This run uses the IHP SG13G2 PDK with a modified .lib file. The gates' delay, capacitance and power values were changed, so the results differ from those of the original IHP SG13G2. The other PDK files (.lef, .gds, wire RC) are unchanged.

[config.mk]
export PLATFORM = ihp-sg13g2
export DESIGN_NAME = cdb_arbiter_flat
export DESIGN_NICKNAME = d
export VERILOG_FILES = /design/src/rtl/cdb_arbiter_if.sv /design/src/rtl/cdb_arbiter.sv /design/src/flat_wrapper.sv
export SDC_FILE = /design/constraint.sdc
export NUM_CORES = 1
export LEC_CHECK = 0
export BUFFER_PORTS_ARGS = -buffer_cell sg13g2_buf_2
export CAP_MARGIN = 20
export CORE_MARGIN = 20
export CORE_UTILIZATION = 40
export DETAILED_ROUTE_END_ITERATION = 7
export LIB_FILES = /design/modified/sg13g2_stdcell_typ_1p20V_25C.lib
export PLACE_DENSITY_LB_ADDON = 0.12
export SETUP_SLACK_MARGIN = 0.1
export SYNTH_ARGS = -nofsm -noshare
export SYNTH_HDL_FRONTEND = slang
export SYNTH_SLANG_ARGS = --single-unit
[constraint.sdc]
create_clock -name clock -period 4.95 [get_ports clock]
set_clock_uncertainty 0.1 [all_clocks]
set_input_delay 1.2375 -clock clock [delete_from_list [all_inputs] [get_ports clock]]
set_output_delay 1.2375 -clock clock [all_outputs]
set_load 0.05 [all_outputs]
[src/rtl/cdb_arbiter_if.sv]
// ---------------------------------------------------------------------------
// cdb_arbiter_if
//   Groups the completion-request / CDB-grant signals between the functional
//   unit output latches (master) and the CDB arbiter (slave).
//
//   Handshake: req[i] is a level request from FU i. gnt[i] answers it in the
//   same cycle and the transfer happens at the next posedge. A requester with
//   req[i]=1 and gnt[i]=0 sees stall[i]=1 and must keep its result and req[i]
//   asserted into the next cycle. Nothing moves while en=0 or flush=1.
//
//   Signals
//     en        master->slave  arbitration enable
//     flush     master->slave  clear arbiter age state
//     req       master->slave  per-FU completion request
//     gnt       slave->master  per-FU grant
//     cdb_valid slave->master  per-port valid
//     cdb_idx   slave->master  per-port FU index, slice k = [k*IDX_W +: IDX_W]
//     stall     slave->master  req & ~gnt
// ---------------------------------------------------------------------------
interface cdb_arbiter_if #(
   parameter int NUM_FU  = 8,
   parameter int NUM_CDB = 2,
   parameter int IDX_W   = $clog2(NUM_FU)
);
   logic                     en;
   logic                     flush;
   logic [NUM_FU-1:0]        req;
   logic [NUM_FU-1:0]        gnt;
   logic [NUM_CDB-1:0]       cdb_valid;
   logic [NUM_CDB*IDX_W-1:0] cdb_idx;
   logic [NUM_FU-1:0]        stall;

   modport master (
      output en, flush, req,
      input  gnt, cdb_valid, cdb_idx, stall
   );

   modport slave (
      input  en, flush, req,
      output gnt, cdb_valid, cdb_idx, stall
   );
endinterface

[src/rtl/cdb_arbiter.sv]
// ---------------------------------------------------------------------------
// cdb_arbiter
//   Grants up to NUM_CDB functional-unit completion requests per cycle onto
//   the common data bus ports. Fixed order is highest FU index first; any
//   requester that has waited STARVE_LIM cycles is promoted above that order.
//   Losers are stalled and must hold their result.
//
//   Ports
//     clock    system clock, all state updates on posedge
//     reset_n  synchronous active-low reset
//     bus      cdb_arbiter_if.slave (en, flush, req in; gnt, cdb_valid,
//              cdb_idx, stall out)
//
//   State is only the per-FU saturating age counter age_q.
// ---------------------------------------------------------------------------
module cdb_arbiter #(
   parameter int NUM_FU     = 8,
   parameter int NUM_CDB    = 2,
   parameter int STARVE_LIM = 3,
   localparam int IDX_W     = $clog2(NUM_FU),
   localparam int CNT_W     = $clog2(STARVE_LIM + 1)
) (
   input  logic          clock,
   input  logic          reset_n,
   cdb_arbiter_if.slave  bus
);

   localparam logic [CNT_W-1:0] AGE_MAX = CNT_W'(STARVE_LIM);

   logic [CNT_W-1:0]         age_q [NUM_FU];
   logic [CNT_W-1:0]         age_d [NUM_FU];

   logic                     active;
   logic [NUM_FU-1:0]        starved;
   logic [NUM_FU-1:0]        gnt_c;
   logic [NUM_CDB-1:0]       cdb_valid_c;
   logic [NUM_CDB*IDX_W-1:0] cdb_idx_c;
   int                       port_n;

   // Reset is folded in here so outputs are already quiet during the reset
   // cycle, not only after the first edge.
   assign active = bus.en & ~bus.flush & reset_n;

   always_comb begin
      for (int i = 0; i < NUM_FU; i++) begin
         starved[i] = bus.req[i] & (age_q[i] == AGE_MAX);
      end
   end

   // Two scans over the FUs, highest index first: pass 0 takes starved
   // requesters, pass 1 takes the rest. port_n counts ports already filled
   // so winners land on CDB0, CDB1, ... in the order they are found.
   always_comb begin
      gnt_c       = '0;
      cdb_valid_c = '0;
      cdb_idx_c   = '0;
      port_n      = 0;
      if (active) begin
         for (int pass = 0; pass < 2; pass++) begin
            for (int i = NUM_FU - 1; i >= 0; i--) begin
               if (bus.req[i] && (starved[i] == (pass == 0)) && (port_n < NUM_CDB)) begin
                  gnt_c[i] = 1'b1;
                  for (int k = 0; k < NUM_CDB; k++) begin
                     if (k == port_n) begin
                        cdb_valid_c[k]                 = 1'b1;
                        cdb_idx_c[k*IDX_W +: IDX_W]    = IDX_W'(i);
                     end
                  end
                  port_n = port_n + 1;
               end
            end
         end
      end
   end

   assign bus.gnt       = gnt_c;
   assign bus.cdb_valid = cdb_valid_c;
   assign bus.cdb_idx   = cdb_idx_c;
   assign bus.stall     = active ? (bus.req & ~gnt_c) : '0;

   // Age next-state. flush beats en=0; a granted or idle FU restarts at 0;
   // a stalled FU counts up and sticks at STARVE_LIM.
   always_comb begin
      for (int i = 0; i < NUM_FU; i++) begin
         age_d[i] = age_q[i];
         if (bus.flush) begin
            age_d[i] = '0;
         end else if (bus.en) begin
            if (gnt_c[i] || !bus.req[i]) begin
               age_d[i] = '0;
            end else if (age_q[i] != AGE_MAX) begin
               age_d[i] = age_q[i] + CNT_W'(1);
            end
         end
      end
   end

   always_ff @(posedge clock) begin
      if (!reset_n) begin
         for (int i = 0; i < NUM_FU; i++) begin
            age_q[i] <= '0;
         end
      end else begin
         for (int i = 0; i < NUM_FU; i++) begin
            age_q[i] <= age_d[i];
         end
      end
   end

endmodule

[src/flat_wrapper.sv]
// flat-port wrapper written by rule: the top's interface ports become plain ports
module cdb_arbiter_flat 
#(
   parameter int NUM_FU     = 8,
   parameter int NUM_CDB    = 2,
   parameter int STARVE_LIM = 3,
   localparam int IDX_W     = $clog2(NUM_FU),
   localparam int CNT_W     = $clog2(STARVE_LIM + 1)
)
  (clock, reset_n, bus_en, bus_flush, bus_req, bus_gnt, bus_cdb_valid, bus_cdb_idx, bus_stall);
  cdb_arbiter_if #(.NUM_FU(NUM_FU), .NUM_CDB(NUM_CDB)) bus_i ();
  input  logic clock;
  input  logic reset_n;
  input wire logic [$bits(bus_i.en)-1:0] bus_en;
  input wire logic [$bits(bus_i.flush)-1:0] bus_flush;
  input wire logic [$bits(bus_i.req)-1:0] bus_req;
  output wire logic [$bits(bus_i.gnt)-1:0] bus_gnt;
  output wire logic [$bits(bus_i.cdb_valid)-1:0] bus_cdb_valid;
  output wire logic [$bits(bus_i.cdb_idx)-1:0] bus_cdb_idx;
  output wire logic [$bits(bus_i.stall)-1:0] bus_stall;
  assign bus_i.en = bus_en;
  assign bus_i.flush = bus_flush;
  assign bus_i.req = bus_req;
  assign bus_gnt = bus_i.gnt;
  assign bus_cdb_valid = bus_i.cdb_valid;
  assign bus_cdb_idx = bus_i.cdb_idx;
  assign bus_stall = bus_i.stall;
  cdb_arbiter #(.NUM_FU(NUM_FU), .NUM_CDB(NUM_CDB), .STARVE_LIM(STARVE_LIM)) u_core (.clock(clock), .reset_n(reset_n), .bus(bus_i));
endmodule
[ihp-sg13g2_excerpts/config.mk]
# From ihp-sg13g2/config.mk (excerpt)
# A value set with ?= is a default, which the design's own settings replace.
export DONT_USE_CELLS += \
sg13g2_lgcp_1 \
sg13g2_sighold \
sg13g2_slgcp_1 \
sg13g2_dfrbp_2
export CORE_MARGIN ?= 17.5
export PLACE_DENSITY ?= 0.65
export MIN_ROUTING_LAYER    ?= Metal2
export MAX_ROUTING_LAYER    ?= Metal5
[ihp-sg13g2_excerpts/tech.lef]
# From ihp-sg13g2/lef/sg13g2_tech.lef (excerpt)
LAYER Metal2
  TYPE ROUTING ;
  DIRECTION VERTICAL ;
  PITCH 0.48 ;
  WIDTH 0.20 ;
END Metal2
LAYER Metal3
  TYPE ROUTING ;
  DIRECTION HORIZONTAL ;
  PITCH 0.42 ;
  WIDTH 0.20 ;
END Metal3
LAYER Metal4
  TYPE ROUTING ;
  DIRECTION VERTICAL ;
  PITCH 0.48 ;
  WIDTH 0.20 ;
END Metal4
LAYER Metal5
  TYPE ROUTING ;
  DIRECTION HORIZONTAL ;
  PITCH 0.42 ;
  WIDTH 0.20 ;
END Metal5
# From ihp-sg13g2/lef/sg13g2_stdcell.lef (excerpt)
SITE CoreSite
  CLASS CORE ;
  SIZE 0.48 BY 3.78 ;
END CoreSite
[ihp-sg13g2_excerpts/setRC.tcl]
# From ihp-sg13g2/setRC.tcl (excerpt)
# Resistance in kohm and capacitance in pF, per um of wire. Final timing uses extracted values instead.
set_layer_rc -layer Metal2 -resistance 2.53519E-03 -capacitance 1.69121E-04
set_layer_rc -layer Metal3 -resistance 1.54329E-03 -capacitance 1.82832E-04
set_layer_rc -layer Metal4 -resistance 6.31424E-04 -capacitance 1.66454E-04
set_layer_rc -layer Metal5 -resistance 6.84051E-04 -capacitance 8.57431E-05
set_wire_rc -signal -resistance 2.07259E-03 -capacitance 1.73072E-04
set_wire_rc -clock -resistance 2.48603E-03 -capacitance 1.44812E-04
[ihp-sg13g2_excerpts/modified/cells.lib]
/* modified .lib (not the original values) */
/* An excerpt, not the whole library; the values are the modified ones that the flow read. It holds,
   for a selection of cell families, the type with the most total area after synthesis (run 1). Some
   cells of the worst setup path after synthesis (run 1) are included. Delay tables are given for
   some arcs of that path, cut to the rows and columns near its slews and loads. Where several
   tables fit an arc's edges, the slowest sets its delay; tables that set no delay on this path are
   left out. Further tables are examples, with their first few index points only. Everything else is
   left out. */
/* /design/modified/sg13g2_stdcell_typ_1p20V_25C.lib (modified) */
library (sg13g2_stdcell_typ_1p20V_25C) {
  delay_model : table_lookup;
  capacitive_load_unit (1,pf);
  leakage_power_unit : "1pW";
  time_unit : "1ns";
  voltage_unit : "1V";
  input_threshold_pct_fall : 50;
  input_threshold_pct_rise : 50;
  nom_voltage : 1.2;
  output_threshold_pct_fall : 50;
  output_threshold_pct_rise : 50;
  slew_lower_threshold_pct_fall : 20;
  slew_lower_threshold_pct_rise : 20;
  slew_upper_threshold_pct_fall : 80;
  slew_upper_threshold_pct_rise : 80;
  power_lut_template (POWER_7x7ds1) {
    variable_1 : input_transition_time;
    variable_2 : total_output_net_capacitance;
  }
  lu_table_template (TIMING_DELAY_7x7ds1) {
    variable_1 : input_net_transition;
    variable_2 : total_output_net_capacitance;
  }
  power_lut_template (passive_POWER_7x1ds1) {
    variable_1 : input_transition_time;
  }
  cell (sg13g2_a21oi_1) {
    area : 9.072;
    cell_leakage_power : 85.8578;
    pin (Y) {
      direction : "output";
      function : "!((A1*A2)+B1)";
      timing () {
        related_pin : "A2";
        timing_sense : negative_unate;
        timing_type : combinational;
        cell_rise (TIMING_DELAY_7x7ds1) {
          index_1 ("0.0186, 0.0966, 0.174");
          index_2 ("0.039, 0.0648");
          values ( \
            "0.370909, 0.571121", \
            "0.415567, 0.615711", \
            "0.454039, 0.654408" \
          );
        }
      }
      internal_power () {
        related_pin : "B1";
        rise_power (POWER_7x7ds1) {
          index_1 ("0.0186, 0.0966, 0.174");
          index_2 ("0.001, 0.0234, 0.039");
          values ( \
            "0.0029985, 0.00359676, 0.00354158", \
            "0.00291902, 0.00326401, 0.00332823", \
            "0.00312493, 0.00316166, 0.00324122" \
          );
        }
      }
    }
    pin (A1) {
      direction : "input";
      capacitance : 0.00268239;
      rise_capacitance : 0.00265747;
      fall_capacitance : 0.00270731;
    }
    pin (A2) {
      direction : "input";
      capacitance : 0.00271405;
      rise_capacitance : 0.00275528;
      fall_capacitance : 0.00267281;
    }
    pin (B1) {
      direction : "input";
      capacitance : 0.00256168;
      rise_capacitance : 0.00262443;
      fall_capacitance : 0.00249893;
    }
  }
  cell (sg13g2_and3_1) {
    area : 12.7008;
    cell_leakage_power : 87.9972;
    pin (X) {
      direction : "output";
      function : "(A*B*C)";
    }
    pin (A) {
      direction : "input";
      capacitance : 0.00251036;
      rise_capacitance : 0.00250331;
      fall_capacitance : 0.0025174;
    }
    pin (B) {
      direction : "input";
      capacitance : 0.00248927;
      rise_capacitance : 0.00253096;
      fall_capacitance : 0.00244757;
    }
    pin (C) {
      direction : "input";
      capacitance : 0.00249726;
      rise_capacitance : 0.00255084;
      fall_capacitance : 0.00244367;
    }
  }
  cell (sg13g2_and4_1) {
    area : 14.5152;
    pin (X) {
      direction : "output";
      function : "(A*B*C*D)";
      timing () {
        related_pin : "D";
        timing_sense : positive_unate;
        timing_type : combinational;
        cell_rise (TIMING_DELAY_7x7ds1) {
          index_1 ("0.0186, 0.0966, 0.174");
          index_2 ("0.001, 0.0234");
          values ( \
            "0.120115, 0.191363", \
            "0.144152, 0.215729", \
            "0.161806, 0.234283" \
          );
        }
      }
    }
    pin (A) {
      direction : "input";
      capacitance : 0.00234607;
      rise_capacitance : 0.00233284;
      fall_capacitance : 0.00235931;
    }
    pin (B) {
      direction : "input";
      capacitance : 0.00247083;
      rise_capacitance : 0.00250496;
      fall_capacitance : 0.0024367;
    }
    pin (C) {
      direction : "input";
      capacitance : 0.00246628;
      rise_capacitance : 0.00250962;
      fall_capacitance : 0.00242294;
    }
    pin (D) {
      direction : "input";
      capacitance : 0.00247416;
      rise_capacitance : 0.00252685;
      fall_capacitance : 0.00242146;
    }
  }
  cell (sg13g2_buf_1) {
    area : 7.2576;
    cell_leakage_power : 123.555;
    pin (X) {
      direction : "output";
      function : "A";
    }
    pin (A) {
      direction : "input";
      capacitance : 0.00235393;
      rise_capacitance : 0.00238444;
      fall_capacitance : 0.00232341;
    }
  }
  cell (sg13g2_buf_2) {
    area : 9.072;
    pin (X) {
      direction : "output";
      function : "A";
      timing () {
        related_pin : "A";
        timing_sense : positive_unate;
        timing_type : combinational;
        cell_fall (TIMING_DELAY_7x7ds1) {
          index_1 ("0.0186, 0.0966");
          index_2 ("0.001, 0.0468");
          values ( \
            "0.0885192, 0.177724", \
            "0.141127, 0.232216" \
          );
        }
      }
    }
    pin (A) {
      direction : "input";
      capacitance : 0.00272403;
      rise_capacitance : 0.00276952;
      fall_capacitance : 0.00267854;
    }
  }
  cell (sg13g2_dfrbpq_1) {
    area : 48.9888;
    cell_leakage_power : 454.359;
    pin (Q) {
      direction : "output";
      function : "IQ";
      timing () {
        related_pin : "CLK";
        timing_sense : non_unate;
        timing_type : rising_edge;
        cell_rise (TIMING_DELAY_7x7ds1) {
          index_1 ("0.0186, 0.0966");
          index_2 ("0.001, 0.0234, 0.039");
          values ( \
            "0.193827, 0.274729, 0.328441", \
            "0.240415, 0.32203, 0.375886" \
          );
        }
      }
    }
    pin (CLK) {
      direction : "input";
      capacitance : 0.00357289;
      rise_capacitance : 0.00383046;
      fall_capacitance : 0.00327238;
      internal_power () {
        rise_power (passive_POWER_7x1ds1) {
          index_1 ("0.0186, 0.0966");
          values ( \
            "0.0133666, 0.0128992" \
          );
        }
      }
    }
    pin (D) {
      direction : "input";
      capacitance : 0.00183131;
      rise_capacitance : 0.00181829;
      fall_capacitance : 0.00184434;
    }
    pin (RESET_B) {
      direction : "input";
      capacitance : 0.00656179;
      rise_capacitance : 0.0065746;
      fall_capacitance : 0.00655111;
    }
    ff (IQ,IQN) {
      clear : "RESET_B'";
      clocked_on : "CLK";
      next_state : "D";
    }
  }
  cell (sg13g2_inv_1) {
    area : 5.4432;
    cell_leakage_power : 72.4537;
    pin (Y) {
      direction : "output";
      function : "!(A)";
      timing () {
        related_pin : "A";
        timing_sense : negative_unate;
        timing_type : combinational;
        cell_rise (TIMING_DELAY_7x7ds1) {
          index_1 ("0.0186, 0.0966");
          index_2 ("0.001, 0.0234");
          values ( \
            "0.0187139, 0.0772562", \
            "0.0362484, 0.115915" \
          );
        }
      }
    }
    pin (A) {
      direction : "input";
      capacitance : 0.00367034;
      rise_capacitance : 0.00373658;
      fall_capacitance : 0.00360411;
    }
  }
  cell (sg13g2_mux2_1) {
    area : 18.144;
    cell_leakage_power : 182.291;
    pin (X) {
      direction : "output";
      function : "(!S*A0)+(S*A1)";
      timing () {
        related_pin : "S";
        timing_sense : negative_unate;
        timing_type : combinational;
        when : "(A0 * !A1)";
        cell_rise (TIMING_DELAY_7x7ds1) {
          index_1 ("0.0186, 0.0966");
          index_2 ("0.001, 0.0234");
          values ( \
            "0.123651, 0.19774", \
            "0.159283, 0.233484" \
          );
        }
      }
    }
    pin (A0) {
      direction : "input";
      capacitance : 0.00328105;
      rise_capacitance : 0.00333115;
      fall_capacitance : 0.00323093;
    }
    pin (A1) {
      direction : "input";
      capacitance : 0.00340384;
      rise_capacitance : 0.00345374;
      fall_capacitance : 0.00335394;
    }
    pin (S) {
      direction : "input";
      capacitance : 0.00595937;
      rise_capacitance : 0.00601398;
      fall_capacitance : 0.00590476;
    }
  }
  cell (sg13g2_nand2_1) {
    area : 7.2576;
    cell_leakage_power : 47.1224;
    pin (Y) {
      direction : "output";
      function : "!(A*B)";
    }
    pin (A) {
      direction : "input";
      capacitance : 0.0026262;
      rise_capacitance : 0.00266415;
      fall_capacitance : 0.00258824;
    }
    pin (B) {
      direction : "input";
      capacitance : 0.00271009;
      rise_capacitance : 0.00281739;
      fall_capacitance : 0.00260278;
    }
  }
  cell (sg13g2_nand3_1) {
    area : 9.072;
    pin (Y) {
      direction : "output";
      function : "!(A*B*C)";
      timing () {
        related_pin : "C";
        timing_sense : negative_unate;
        timing_type : combinational;
        cell_fall (TIMING_DELAY_7x7ds1) {
          index_1 ("0.0186, 0.0966");
          index_2 ("0.001, 0.0234");
          values ( \
            "0.0720104, 0.242566", \
            "0.104445, 0.281941" \
          );
        }
      }
    }
    pin (A) {
      direction : "input";
      capacitance : 0.00262059;
      rise_capacitance : 0.00265332;
      fall_capacitance : 0.00258786;
    }
    pin (B) {
      direction : "input";
      capacitance : 0.00273864;
      rise_capacitance : 0.00283457;
      fall_capacitance : 0.0026427;
    }
    pin (C) {
      direction : "input";
      capacitance : 0.00271104;
      rise_capacitance : 0.00282123;
      fall_capacitance : 0.00260086;
    }
  }
  cell (sg13g2_nor2_1) {
    area : 7.2576;
    cell_leakage_power : 77.1189;
    pin (Y) {
      direction : "output";
      function : "!(A+B)";
      timing () {
        related_pin : "A";
        timing_sense : negative_unate;
        timing_type : combinational;
        cell_rise (TIMING_DELAY_7x7ds1) {
          index_1 ("0.0186, 0.0966");
          index_2 ("0.001, 0.0234");
          values ( \
            "0.0360752, 0.148709", \
            "0.0564251, 0.175474" \
          );
        }
      }
    }
    pin (A) {
      direction : "input";
      capacitance : 0.00343597;
      rise_capacitance : 0.00340376;
      fall_capacitance : 0.00346817;
    }
    pin (B) {
      direction : "input";
      capacitance : 0.00329854;
      rise_capacitance : 0.00338183;
      fall_capacitance : 0.00321523;
    }
  }
  cell (sg13g2_o21ai_1) {
    area : 9.072;
    cell_leakage_power : 148.169;
    pin (Y) {
      direction : "output";
      function : "!((A1+A2)*B1)";
      timing () {
        related_pin : "A1";
        timing_sense : negative_unate;
        timing_type : combinational;
        cell_fall (TIMING_DELAY_7x7ds1) {
          index_1 ("0.174, 0.3294, 0.6408");
          index_2 ("0.001, 0.0234");
          values ( \
            "0.11865, 0.272313", \
            "0.14714, 0.336005", \
            "0.181621, 0.433565" \
          );
        }
      }
      internal_power () {
        related_pin : "B1";
        rise_power (POWER_7x7ds1) {
          index_1 ("0.0186, 0.0966, 0.174");
          index_2 ("0.001, 0.0234, 0.039");
          values ( \
            "0.00243386, 0.00317192, 0.00316097", \
            "0.00221345, 0.00283272, 0.00288872", \
            "0.00242654, 0.00262483, 0.00282079" \
          );
        }
      }
    }
    pin (A1) {
      direction : "input";
      capacitance : 0.00414701;
      rise_capacitance : 0.00426094;
      fall_capacitance : 0.00403307;
    }
    pin (A2) {
      direction : "input";
      capacitance : 0.00410894;
      rise_capacitance : 0.00433887;
      fall_capacitance : 0.003879;
    }
    pin (B1) {
      direction : "input";
      capacitance : 0.00394784;
      rise_capacitance : 0.00405853;
      fall_capacitance : 0.00383716;
    }
  }
  cell (sg13g2_or4_1) {
    area : 14.5152;
    cell_leakage_power : 111.698;
    pin (X) {
      direction : "output";
      function : "(A+B+C+D)";
      timing () {
        related_pin : "A";
        timing_sense : positive_unate;
        timing_type : combinational;
        cell_rise (TIMING_DELAY_7x7ds1) {
          index_1 ("0.0186, 0.0966, 0.174");
          index_2 ("0.001, 0.0234");
          values ( \
            "0.0641725, 0.130331", \
            "0.105098, 0.171112", \
            "0.133379, 0.200566" \
          );
        }
      }
    }
    pin (A) {
      direction : "input";
      capacitance : 0.00253609;
      rise_capacitance : 0.002549;
      fall_capacitance : 0.00252319;
    }
    pin (B) {
      direction : "input";
      capacitance : 0.00244721;
      rise_capacitance : 0.00248161;
      fall_capacitance : 0.00241282;
    }
    pin (C) {
      direction : "input";
      capacitance : 0.0024151;
      rise_capacitance : 0.00246506;
      fall_capacitance : 0.00236515;
    }
    pin (D) {
      direction : "input";
      capacitance : 0.00233464;
      rise_capacitance : 0.00243684;
      fall_capacitance : 0.00223245;
    }
  }
  cell (sg13g2_tiehi) {
    area : 7.2576;
    cell_leakage_power : 72.5826;
    pin (L_HI) {
      direction : "output";
      function : "1";
    }
  }
  cell (sg13g2_xnor2_1) {
    area : 14.5152;
    cell_leakage_power : 206.453;
    pin (Y) {
      direction : "output";
      function : "!(A^B)";
      timing () {
        related_pin : "A";
        timing_sense : non_unate;
        timing_type : combinational;
        cell_rise (TIMING_DELAY_7x7ds1) {
          index_1 ("0.0186, 0.0966, 0.174");
          index_2 ("0.001, 0.0234, 0.039");
          values ( \
            "0.0451488, 0.154724, 0.229368", \
            "0.0680084, 0.181424, 0.25637", \
            "0.0822092, 0.204485, 0.280078" \
          );
        }
      }
    }
    pin (A) {
      direction : "input";
      capacitance : 0.00522826;
      rise_capacitance : 0.00525913;
      fall_capacitance : 0.0051974;
    }
    pin (B) {
      direction : "input";
      capacitance : 0.00473213;
      rise_capacitance : 0.00475194;
      fall_capacitance : 0.00471232;
    }
  }
}
(results with the modified .lib)
# The excerpt's cells in the synthesized netlist (run 1)
[synth_cell_usage]
columns = ["lib_cell", "count", "area_um2"]
rows = [
  ["dfrbpq_1", 16, 783.8],
  ["o21ai_1", 42, 381.0],
  ["a21oi_1", 37, 335.7],
  ["nand2_1", 40, 290.3],
  ["nor2_1", 36, 261.3],
  ["nand3_1", 19, 172.4],
  ["and3_1", 11, 139.7],
  ["buf_1", 15, 108.9],
  ["or4_1", 5, 72.6],
  ["inv_1", 13, 70.8],
  ["xnor2_1", 4, 58.1],
  ["buf_2", 4, 36.3],
  ["and4_1", 2, 29.0],
  ["mux2_1", 1, 18.1],
  ["tiehi", 1, 7.3],
  ["types not in the excerpt (15)", 96, 1048.5],
  ["total", 342, 3813.7],
]

# Cell delays on the worst setup path before layout (run 1)
# Ideal clock, no wire load.
[synth_path_start]
path_kind = "input to output"
input_arrival_ns = 1.2375
[synth_arcs]
columns = ["lib_cell", "arc", "edges", "input_slew_ns", "fanout", "load_pF", "cell_delay_ns"]
rows = [
  ["nand3_1", "C to Y", "rise to fall", 0.0000, 1, 0.0037, 0.0845],
  ["buf_4", "A to X", "fall to fall", 0.0936, 7, 0.0247, 0.1669],
  ["xnor2_1", "A to Y", "fall to rise", 0.0520, 4, 0.0110, 0.1048],
  ["a22oi_1", "A2 to Y", "rise to fall", 0.1019, 1, 0.0039, 0.1249],
  ["o21ai_1", "A2 to Y", "fall to rise", 0.0906, 8, 0.0275, 0.3661],
  ["o21ai_1", "A1 to Y", "rise to fall", 0.3973, 4, 0.0136, 0.2683],
  ["a21o_1", "A2 to X", "fall to fall", 0.1891, 1, 0.0027, 0.2167],
  ["buf_2", "A to X", "fall to fall", 0.0390, 7, 0.0249, 0.1492],
  ["mux2_1", "S to X", "fall to rise", 0.0737, 4, 0.0121, 0.1855],
  ["and2_1", "A to X", "rise to rise", 0.0726, 1, 0.0025, 0.0803],
  ["and4_1", "D to X", "rise to rise", 0.0235, 1, 0.0040, 0.1312],
  ["buf_4", "A to X", "rise to rise", 0.0378, 6, 0.0168, 0.1364],
  ["o21ai_1", "B1 to Y", "rise to fall", 0.0505, 1, 0.0027, 0.0616],
  ["a21oi_1", "A2 to Y", "fall to rise", 0.0829, 1, 0.0500, 0.4931],
]
[synth_capture]
arrival_time_ns = 3.8068
t_required_ns = 3.6125
path_slack_ns = -0.1943

(results with the modified .lib)
==> results.json, run 1 <==
{
  "status": "finished, violations left",
  "violations": "negative setup slack",
  "arrival_ns": 3.81,
  "pwr-share-clk_pct": 21.0,
  "nWellTaps": 0,
  "synth-simple-area-share_pct": 43.5,
  "start_util_pct": 41.4,
  "vias": 3028,
  "io_buffer_count": 35,
  "yosysSeqAreaShare_pct": 20.6,
  "p_leak_nw": 302,
  "grt-busiest-layer": "Metal2",
  "synthMuxAreaShare_pct": 0.476,
  "pre_cts_slack_ns": -0.193,
  "fin_nets": 513,
  "path_max_fanout": 6,
  "synth.distinct_cells": 30,
  "layout_commonest_cell": "buf_1",
  "synthCells": 342,
  "finalWorstSetupSlack_ns": -0.195,
  "fmax_ghz": 0.194,
  "wl_per_cell_microns": 22.9,
  "synth-xor-area-share_pct": 1.52,
  "layout_worst_path_cycle_share_pct": 104,
  "globalRoutemetal2Util_pct": 21.4,
  "period_needed_ns": 5.14,
  "ir_drop_mv": 0.872,
  "crit_slowest_cell": "or3_2",
  "endpoint_kind": "primary output",
  "dpl.hpwl_mm": 8.95,
  "synth.yosys.warnings": 1,
  "reg_top3": "u_core.age_q (16)",
  "finalSetupViolations": 16,
  "slowest_delay_ns": 0.24,
  "power_switching_w": 0.0000862,
  "synth_comb_area_leader": "simple AND/OR/NAND/NOR gates",
  "grt.overflow.total": 0,
  "seq_power_share_pct": 56.2,
  "worst_pin_slew_ns": 0.463,
  "gp_congestion": 0.499,
  "grt_setup_unrepaired": "true",
  "whs_ns": 0.332,
  "hp-class": "reg -> reg",
  "syn_area_sq_um": 3810,
  "worst-r2r-setup-slack_ns": 1.89,
  "use_metal3_pct": 12.0,
  "area_delta_synth_final_pct": 44.3,
  "path_buf_inv": 6,
  "num_rows": 25,
  "grt_pass1_vias": 2878,
  "relSlewSlack_pct": 81.5,
  "start_kind": "input port",
  "vias_per_cell": 6.07,
  "drt_iter0_markers": 184,
  "synth_compound_area_share_pct": 26.4,
  "num_io_pins": 36,
  "drt-pass1-iter-count": 4,
  "power_density_nw_per_um2": 69.1,
  "crit_top_cell": "buf_1",
  "drv_cap": 0,
  "hold_violations": 0,
  "crit_type": "in -> out",
  "crit_chain": "buf_2 > nand3_1 > buf_1 > nand4_1 > buf_1 > a21oi_1 > a21oi_2 > or3_2 > nor4_2 > or3_1 > nand4_1 > buf_4 > buf_1 > nand3_1 > nand3b_1 > nor2_1 > buf_8",
  "top_register": "u_core.age_q",
  "antenna_found_initial": 0,
  "clock_latency_ns": 0.29,
  "layout_common_cells": "buf_1 (113), o21ai_1 (42), nand2_1 (39)",
  "setup_tns_ns": -1.65,
  "p_int_w": 0.000294,
  "die_w_microns": 138,
  "grt_use_metal4_pct": 0,
  "ctsHtreeMaxLevel": 2,
  "clockBufferDepth": 2,
  "clock_sinks": 16,
  "drive_gt1_share_pct": 15.8,
  "grt_max_degree": 9,
  "ant_nets": 0,
  "swShare_pct": 22.7,
  "grt_use_total_pct": 8.05,
  "yosys_register_bits": 16,
  "die_h_microns": 138,
  "cts_root_buf": "buf_4",
  "core_sq_um": 9210,
  "largest_register_ffs": 16,
  "drv_fanout": 0,
  "combPwrFrac_pct": 22.8,
  "cts_tree": "done",
  "routed_wl_mm": 11.4,
  "diodes": 0,
  "grt_pass1_wl_mm": 17.7,
  "critPathTopFamily": "simple AND/OR/NAND/NOR gates",
  "drc": 0,
  "drv_slew": 0,
  "cp_data_required_time_ns": 3.61,
  "cts_made_buffers": 5,
  "dieArea_sq_um": 18900,
  "avgSynthCellArea_sq_um": 11.2,
  "clkTransAtPathRegs_ns": 0.06
}
final cells by class:
cell class | instances | area, sq um
Sequential cell | 16 | 784
Tie cell | 16 | 116
Inverter | 13 | 70.8
Multi-Input combinational cell | 289 | 2860
Timing Repair Buffer | 160 | 1600
Clock buffer | 5 | 72.6
Fill cell | 548 | 3710
repair_timing:
item	in CTS	in global routing
endpoints found under the setup margin	22	22
pin swaps	28	15
cloned	0	0
gates resized for setup	54	5
hold buffers	0	0
setup buffers	21	8
cell usage after synthesis:
cell,number,area (sq um)
o21ai_1,42,381
nand2_1,40,290
a21oi_1,37,336
nor2_1,36,261
nand3_1,19,172
nor3_1,17,154
dfrbpq_1,16,784
buf_1,15,109
nand2b_1,15,136
and2_1,14,127
inv_1,13,70.8
and3_1,11,140
a221oi_1,10,145
nand4_1,9,98.0
a21o_1,7,88.9
nor4_1,6,65.3
a22oi_1,5,54.2
or4_1,5,72.6
buf_2,4,36.3
or3_1,4,50.8
xnor2_1,4,58.1
buf_4,3,43.5
and4_1,2,29.0
nor2b_1,2,18.1
buf_8,1,23.6
mux2_1,1,18.1
nand3b_1,1,12.7
nor4_2,1,21.8
or2_1,1,9.07
tiehi,1,7.26
kinds of logic after synthesis:
logic type	Yosys count
simple gates	183
compound gates	101
buf+inv	36
flops	16
xor+xnor	4
mux	1
other cells	1
final timing paths:
kind	to	cells after the start	start
max	bus_stall[3]	17	bus_req[3]
min	u_core.age_q[0][11]	2	u_core.age_q[0][11]
max reg2reg	u_core.age_q[0][2]	16	u_core.age_q[0][5]
min reg2reg	u_core.age_q[0][11]	2	u_core.age_q[0][11]
layer usage:
metal / routed length (microns) / vias to the layer above
Metal4: 721 / 3
Metal2: 5890 / 1367
Metal1: - / 1539
Metal3: 4790 / 119
Metal5: 20 / -
power by group through the flow:
| stage | logic [W] | registers [W] | clock network, W |
|---|---|---|---|
| 2_1_floorplan | 0.0000476 | 0.000217 | 0 |
| 3_3_place_gp | 0.0000716 | 0.000218 | 0 |
| 3_5_place_dp | 0.0000723 | 0.000218 | 0 |
| 4_1_cts | 0.0000854 | 0.000214 | 0.0000831 |
| 5_1_grt | 0.0000932 | 0.000214 | 0.0000888 |
| 6_report | 0.0000867 | 0.000214 | 0.0000798 |
stage by stage:
step	power, W	std cells	util [%]	instance area (sq um)
CTS	0.000382	492	58.9	5430
finish	0.000380	499	59.8	5500
global route	0.000395	499	59.8	5500
detailed placement	0.000290	466	52.4	4830
floorplan	0.000265	357	-	4000
global placement	0.000289	466	52.4	4830
tightest hold or removal path, cell delays in order (launching register included):
cell	delay, ns
dfrbpq_1	0.27
a21oi_1	0.09
nor3_1	0.04
Power figures use the tool's default switching activity.
==> run 2, diff against run 1 <==
GPL_TIMING_DRIVEN = 0   (was not set)
(results with the modified .lib)
==> run 2 against run 1 <==
The flow still finishes with violations (negative setup slack). Die area unchanged. Sequential power about the same. Flip-flop and latch count unchanged. Register-to-register slack worse by 0.92 ns. Maximum frequency decreased by 2.9%. Setup slack got worse by 0.15 ns. Combinational power grew 18%. Critical path type unchanged.
==> results.json, run 2 (same netlist as run 1, synthesis figures left out) <==
{
  "worst-r2r-setup-slack_ns": 0.97,
  "whs_ns": 0.343,
  "cts_hold_buffers": 0,
  "grt_pass1_vias": 2918,
  "drt_iter0_markers": 266,
  "num_rows": 25,
  "ir_drop_mv": 0.958,
  "r2r_cells": 24,
  "grt_use_total_pct": 8.32,
  "crit_type": "in -> out",
  "num_io_pins": 36,
  "combPwrFrac_pct": 25.6,
  "diodes": 0,
  "die_h_microns": 138,
  "cts_tree": "done",
  "dieArea_sq_um": 18900,
  "relSlewSlack_pct": 78.3,
  "hold_start": "u_core.age_q[0][11]",
  "dr_wl_metal4_mm": 1.23,
  "routed_wl_mm": 12.3,
  "finalWorstSetupSlack_ns": -0.349,
  "fmax_ghz": 0.189,
  "vias_per_cell": 6.53,
  "p_int_w": 0.000305,
  "cts_made_buffers": 5,
  "route.metal3.wl_mm": 5.21,
  "pwr-share-clk_pct": 21.0,
  "min_to": "u_core.age_q[0][11]",
  "vias": 3195,
  "min_path_cells": 2,
  "drv_cap": 0,
  "clkTransAtPathRegs_ns": 0.06,
  "r2r_start": "u_core.age_q[0][6]",
  "io_buffer_count": 35,
  "ant_nets": 0,
  "nWellTaps": 0,
  "top_register": "u_core.age_q",
  "drc": 0,
  "die_w_microns": 138,
  "area_delta_synth_final_pct": 54.9,
  "p_leak_nw": 298,
  "grt_pass1_wl_mm": 18.2,
  "reg_top3": "u_core.age_q (16)",
  "wl_metal2_mm": 5.88,
  "layout_common_cells": "buf_1 (91), o21ai_1 (42), nand2_1 (36)",
  "clock_sinks": 16,
  "seq_power_share_pct": 53.4,
  "power_switching_w": 0.0000948,
  "swShare_pct": 23.7,
  "finalSetupViolations": 18,
  "drt-pass1-iter-count": 4,
  "largest_register_ffs": 16,
  "fin_util_pct": 64.2,
  "fillers": 487,
  "power_density_nw_per_um2": 67.7,
  "path_max_fanout": 8,
  "violations": "negative setup slack",
  "hp-class": "reg -> reg",
  "status": "finished, violations left",
  "start_kind": "input port",
  "wl_per_cell_microns": 25.2,
  "drv_fanout": 0,
  "antenna_found_initial": 0,
  "drv_slew": 0,
  "r2r-end": "u_core.age_q[0][4]",
  "start_util_pct": 41.4,
  "worst_pin_slew_ns": 0.544,
  "drive_gt1_share_pct": 21.1,
  "grt_max_degree": 9,
  "grt_setup_unrepaired": "true",
  "clock_latency_ns": 0.30,
  "fin_nets": 503,
  "cts_root_buf": "buf_4",
  "layout_commonest_cell": "buf_1",
  "cp_data_required_time_ns": 3.61,
  "core_sq_um": 9210,
  "period_needed_ns": 5.30,
  "arrival_ns": 3.96,
  "hold_violations": 0,
  "grt.overflow.total": 0,
  "endpoint_kind": "primary output",
  "layout_worst_path_cycle_share_pct": 107,
  "ctsHtreeMaxLevel": 2,
  "gp_congestion": 0.506,
  "clockBufferDepth": 2,
  "dpl.hpwl_mm": 8.51
}
==> run 2: cell types whose count changed in the layout (fill, tap and decap cells not counted), sizes merged <==
cell  before  now
buf      165  155
==> run 2: worst max-delay path, cell delays in order <==
cell and delay [ns]:
buf_16 0.08, and3_1 0.08, buf_8 0.12, buf_16 0.12
xnor2_1 0.09, a221oi_1 0.25, o21ai_1 0.18, or3_1 0.18
buf_8 0.13, buf_16 0.11, nor4_2 0.19, or3_1 0.15
nand4_1 0.26, buf_1 0.20, and2_2 0.10, a221oi_1 0.23
nor2_1 0.09, buf_8 0.15
==> run 2: repair_timing <==
item                                    in CTS  in global routing
resized for setup                           85                 34
endpoints found under the setup margin      24                 26
setup buffers                               65                 30
pin swaps                                   29                 34
==> run 2: metal layers <==
layer   vias up  part of all wire [%]  GRT usage [%]
Metal5        -                  0.12              0
Metal4        5                   9.9          0.638
Metal3      194                    42           12.8
Metal2     1475                    48           20.9
Metal1     1521                     -              -
==> run 2: power by group through the flow <==
| stage | clock network (W) | registers (W) | logic, W |
|---|---|---|---|
| floorplan | 0 | 0.000217 | 0.0000476 |
| global placement | 0 | 0.000218 | 0.0000681 |
| detailed placement | 0 | 0.000218 | 0.0000699 |
| CTS | 0.0000856 | 0.000213 | 0.0000926 |
| global route | 0.0000907 | 0.000213 | 0.000109 |
| finish | 0.0000839 | 0.000214 | 0.000102 |
==> run 2: worst max-delay path by stage <==
stage	cells past startpoint	to	from	slack, ns
final	18	bus_cdb_idx[4]	bus_req[3]	-0.35
after global routing	18	bus_cdb_idx[4]	bus_req[3]	-0.55
after CTS	18	bus_cdb_idx[4]	bus_req[6]	-0.33
after detailed placement	16	bus_stall[1]	bus_req[6]	-0.89
after global placement	15	bus_stall[1]	bus_req[6]	-0.76
after floorplan	13	bus_stall[1]	bus_req[6]	0.02
==> run 2: area by class of cell <==
class                   count  area [sq um]  area share (%)
inverters                  13          70.8            1.20
multi-input cells         289          2910            49.2
repair buffers            130          1700            28.7
plain buffers              20           261            4.42
clock buffers               5          72.6            1.23
flip-flops and latches     16           784            13.3
tie cells                  16           116            1.96
==> run 2: through the flow <==
stage / setup TNS, ns / worst slack, ns / power, W / cell area [sq um] / cells
CTS: -3.35 / -0.325 / 0.000392 / 5510 / 474
floorplan: 0 / 0.0222 / 0.000265 / 4000 / 357
global route: -7.16 / -0.555 / 0.000413 / 5910 / 489
global placement: -11.71 / -0.758 / 0.000286 / 4320 / 392
finish: -4.31 / -0.349 / 0.000400 / 5910 / 489
detailed placement: -14.55 / -0.894 / 0.000288 / 4430 / 407
==> run 3, diff against run 2 <==
BUFFER_PORTS_ARGS = -buffer_cell sg13g2_buf_4   (was -buffer_cell sg13g2_buf_2)
(results with the modified .lib)
==> run 3 against run 2 <==
The run still ends with negative setup slack unresolved. Via count about the same. Clock power decreased by 1%. Sequential share of layout area increased by 0.33 points. Flip-flop and latch count unchanged. Worst hold slack got worse by 0.0039 ns. Sequential power about the same. Total power decreased by 0.99%. Maximum frequency decreased by 1.5%. Die area unchanged. Clock-buffer cell count unchanged. Setup slack got worse by 0.079 ns. Critical path type unchanged. Critical endpoint is now bus_stall[3]. Highest routed layer unchanged.
==> results.json, run 3 (same netlist as run 1, synthesis figures left out) <==
{
  "layoutNonFillerInstCount": 485,
  "r2r_cells": 29,
  "period_needed_ns": 5.38,
  "worst-r2r-setup-slack_ns": 0.45,
  "p_leak_nw": 299,
  "num_rows": 25,
  "antenna_found_initial": 0,
  "clockBufferDepth": 2,
  "status": "finished, violations left",
  "routed_wl_mm": 12.3,
  "gp_congestion": 0.506,
  "drt_iter0_markers": 305,
  "start_util_pct": 41.4,
  "core_sq_um": 9210,
  "setup_tns_ns": -5.63,
  "die_w_microns": 138,
  "ant_nets": 0,
  "wl_per_cell_microns": 25.3,
  "cts_root_buf": "buf_4",
  "dp.cells": 407,
  "drv_slew": 0,
  "clkTransAtPathRegs_ns": 0.07,
  "ir_drop_mv": 0.945,
  "layout_worst_path_cycle_share_pct": 109,
  "fin_nets": 499,
  "drv_cap": 0,
  "pre_cts_slack_ns": -0.901,
  "fmax_ghz": 0.186,
  "cts_made_buffers": 5,
  "drive_gt1_share_pct": 21.6,
  "fillers": 510,
  "worstSetupStartpoint": "bus_req[3]",
  "num_io_pins": 36,
  "die_h_microns": 138,
  "drv_fanout": 0,
  "largest_register_ffs": 16,
  "drt-pass1-iter-count": 5,
  "layout_commonest_cell": "buf_1",
  "cp_data_required_time_ns": 3.61,
  "nWellTaps": 0,
  "vias": 3196,
  "power_density_nw_per_um2": 68.6,
  "drc": 0,
  "diodes": 0,
  "dieArea_sq_um": 18900,
  "cts_tree": "done",
  "relSlewSlack_pct": 78.8,
  "endpoint_kind": "primary output",
  "r2r-end": "u_core.age_q[0][9]",
  "vias_per_cell": 6.59,
  "grt_pass1_wl_mm": 18.6,
  "grt_pass1_vias": 2979,
  "layout_common_cells": "buf_1 (80), o21ai_1 (42), nand2_1 (38)",
  "arrival_ns": 4.04,
  "reg_top3": "u_core.age_q (16)",
  "dpl.hpwl_mm": 8.59,
  "grt_use_total_pct": 8.55,
  "ctsHtreeMaxLevel": 2,
  "crit_path_end": "bus_stall[3]",
  "crit_type": "in -> out",
  "grt.overflow.total": 0,
  "hold_violations": 0,
  "violations": "negative setup slack",
  "io_buffer_count": 35,
  "hp-class": "reg -> reg",
  "fin_util_pct": 62.6,
  "start_kind": "input port",
  "top_register": "u_core.age_q",
  "clock_sinks": 16,
  "path_max_fanout": 5,
  "grt_max_degree": 9,
  "finalWorstSetupSlack_ns": -0.427,
  "clock_latency_ns": 0.30,
  "grt_setup_unrepaired": "true",
  "worst_pin_slew_ns": 0.533,
  "r2r_start": "u_core.age_q[0][12]",
  "finalSetupViolations": 19,
  "area_delta_synth_final_pct": 51.2,
  "whs_ns": 0.339
}
## run 3: cell types whose count changed in the layout (fill, tap and decap cells not counted), sizes merged
| cell | before | now |
|---|---|---|
| buf | 155 | 151 |
## run 3: power breakdown
group	internal, W	switching, W
Sequential	0.000212	0.00000140
Combinational	0.0000479	0.0000512
Clock	0.0000419	0.0000409
## run 3: worst min-delay path by stage
stage                        startpoint                   to  slack (ns)  cells after the start
global placement     u_core.age_q[0][3]   u_core.age_q[0][3]        0.30                      2
detailed placement   u_core.age_q[0][3]   u_core.age_q[0][3]        0.30                      2
CTS                  u_core.age_q[0][3]   u_core.age_q[0][3]        0.33                      2
global route         u_core.age_q[0][3]   u_core.age_q[0][3]        0.36                      2
finish              u_core.age_q[0][11]  u_core.age_q[0][11]        0.34                      2
floorplan            u_core.age_q[0][3]   u_core.age_q[0][3]        0.27                      2
## run 3: what timing repair did
action / in CTS / in global routing
pin swaps: 27 / 30
setup buffers: 61 / 22
endpoints found under the setup margin: 23 / 23
resized for setup: 62 / 28
endpoints found under the hold margin: 0 / 0
hold buffers: 0 / 0
## run 3: cell type report
cell class,count,area (sq um),area share (%)
Buffer,20,249,4.31
Clock buffer,5,72.6,1.26
Inverter,13,70.8,1.23
Multi-Input combinational cell,289,2880,50.0
Sequential cell,16,784,13.6
Tie cell,16,116,2.01
Timing Repair Buffer,126,1590,27.6
## run 3: layer usage
layer	part of all wire [%]	wire, microns	vias to the layer above	global-route usage, %
Metal1	-	-	1514	-
Metal2	49	5950	1435	22.1
Metal3	41	5070	235	12.9
Metal4	9.6	1170	12	0.441
Metal5	0.51	63	-	0
## run 3: worst max-delay path, cell delays in order
cell and delay (ns):
buf_8 0.08, nand3_1 0.10, buf_2 0.19, a221oi_1 0.34, a22oi_1 0.19, nand4_1 0.12, o21ai_1 0.16, buf_1 0.18
nor4_2 0.16, buf_2 0.19, or3_1 0.09, nand4_1 0.24, buf_1 0.19, nand3_1 0.09, nand3b_1 0.20, nor2_1 0.11
buf_8 0.17
## run 3: stage by stage
stage	instance area, sq um	total power, W
floorplan	4000	0.000265
global placement	4510	0.000290
detailed placement	4620	0.000292
CTS	5490	0.000392
global route	5770	0.000412
finish	5770	0.000396
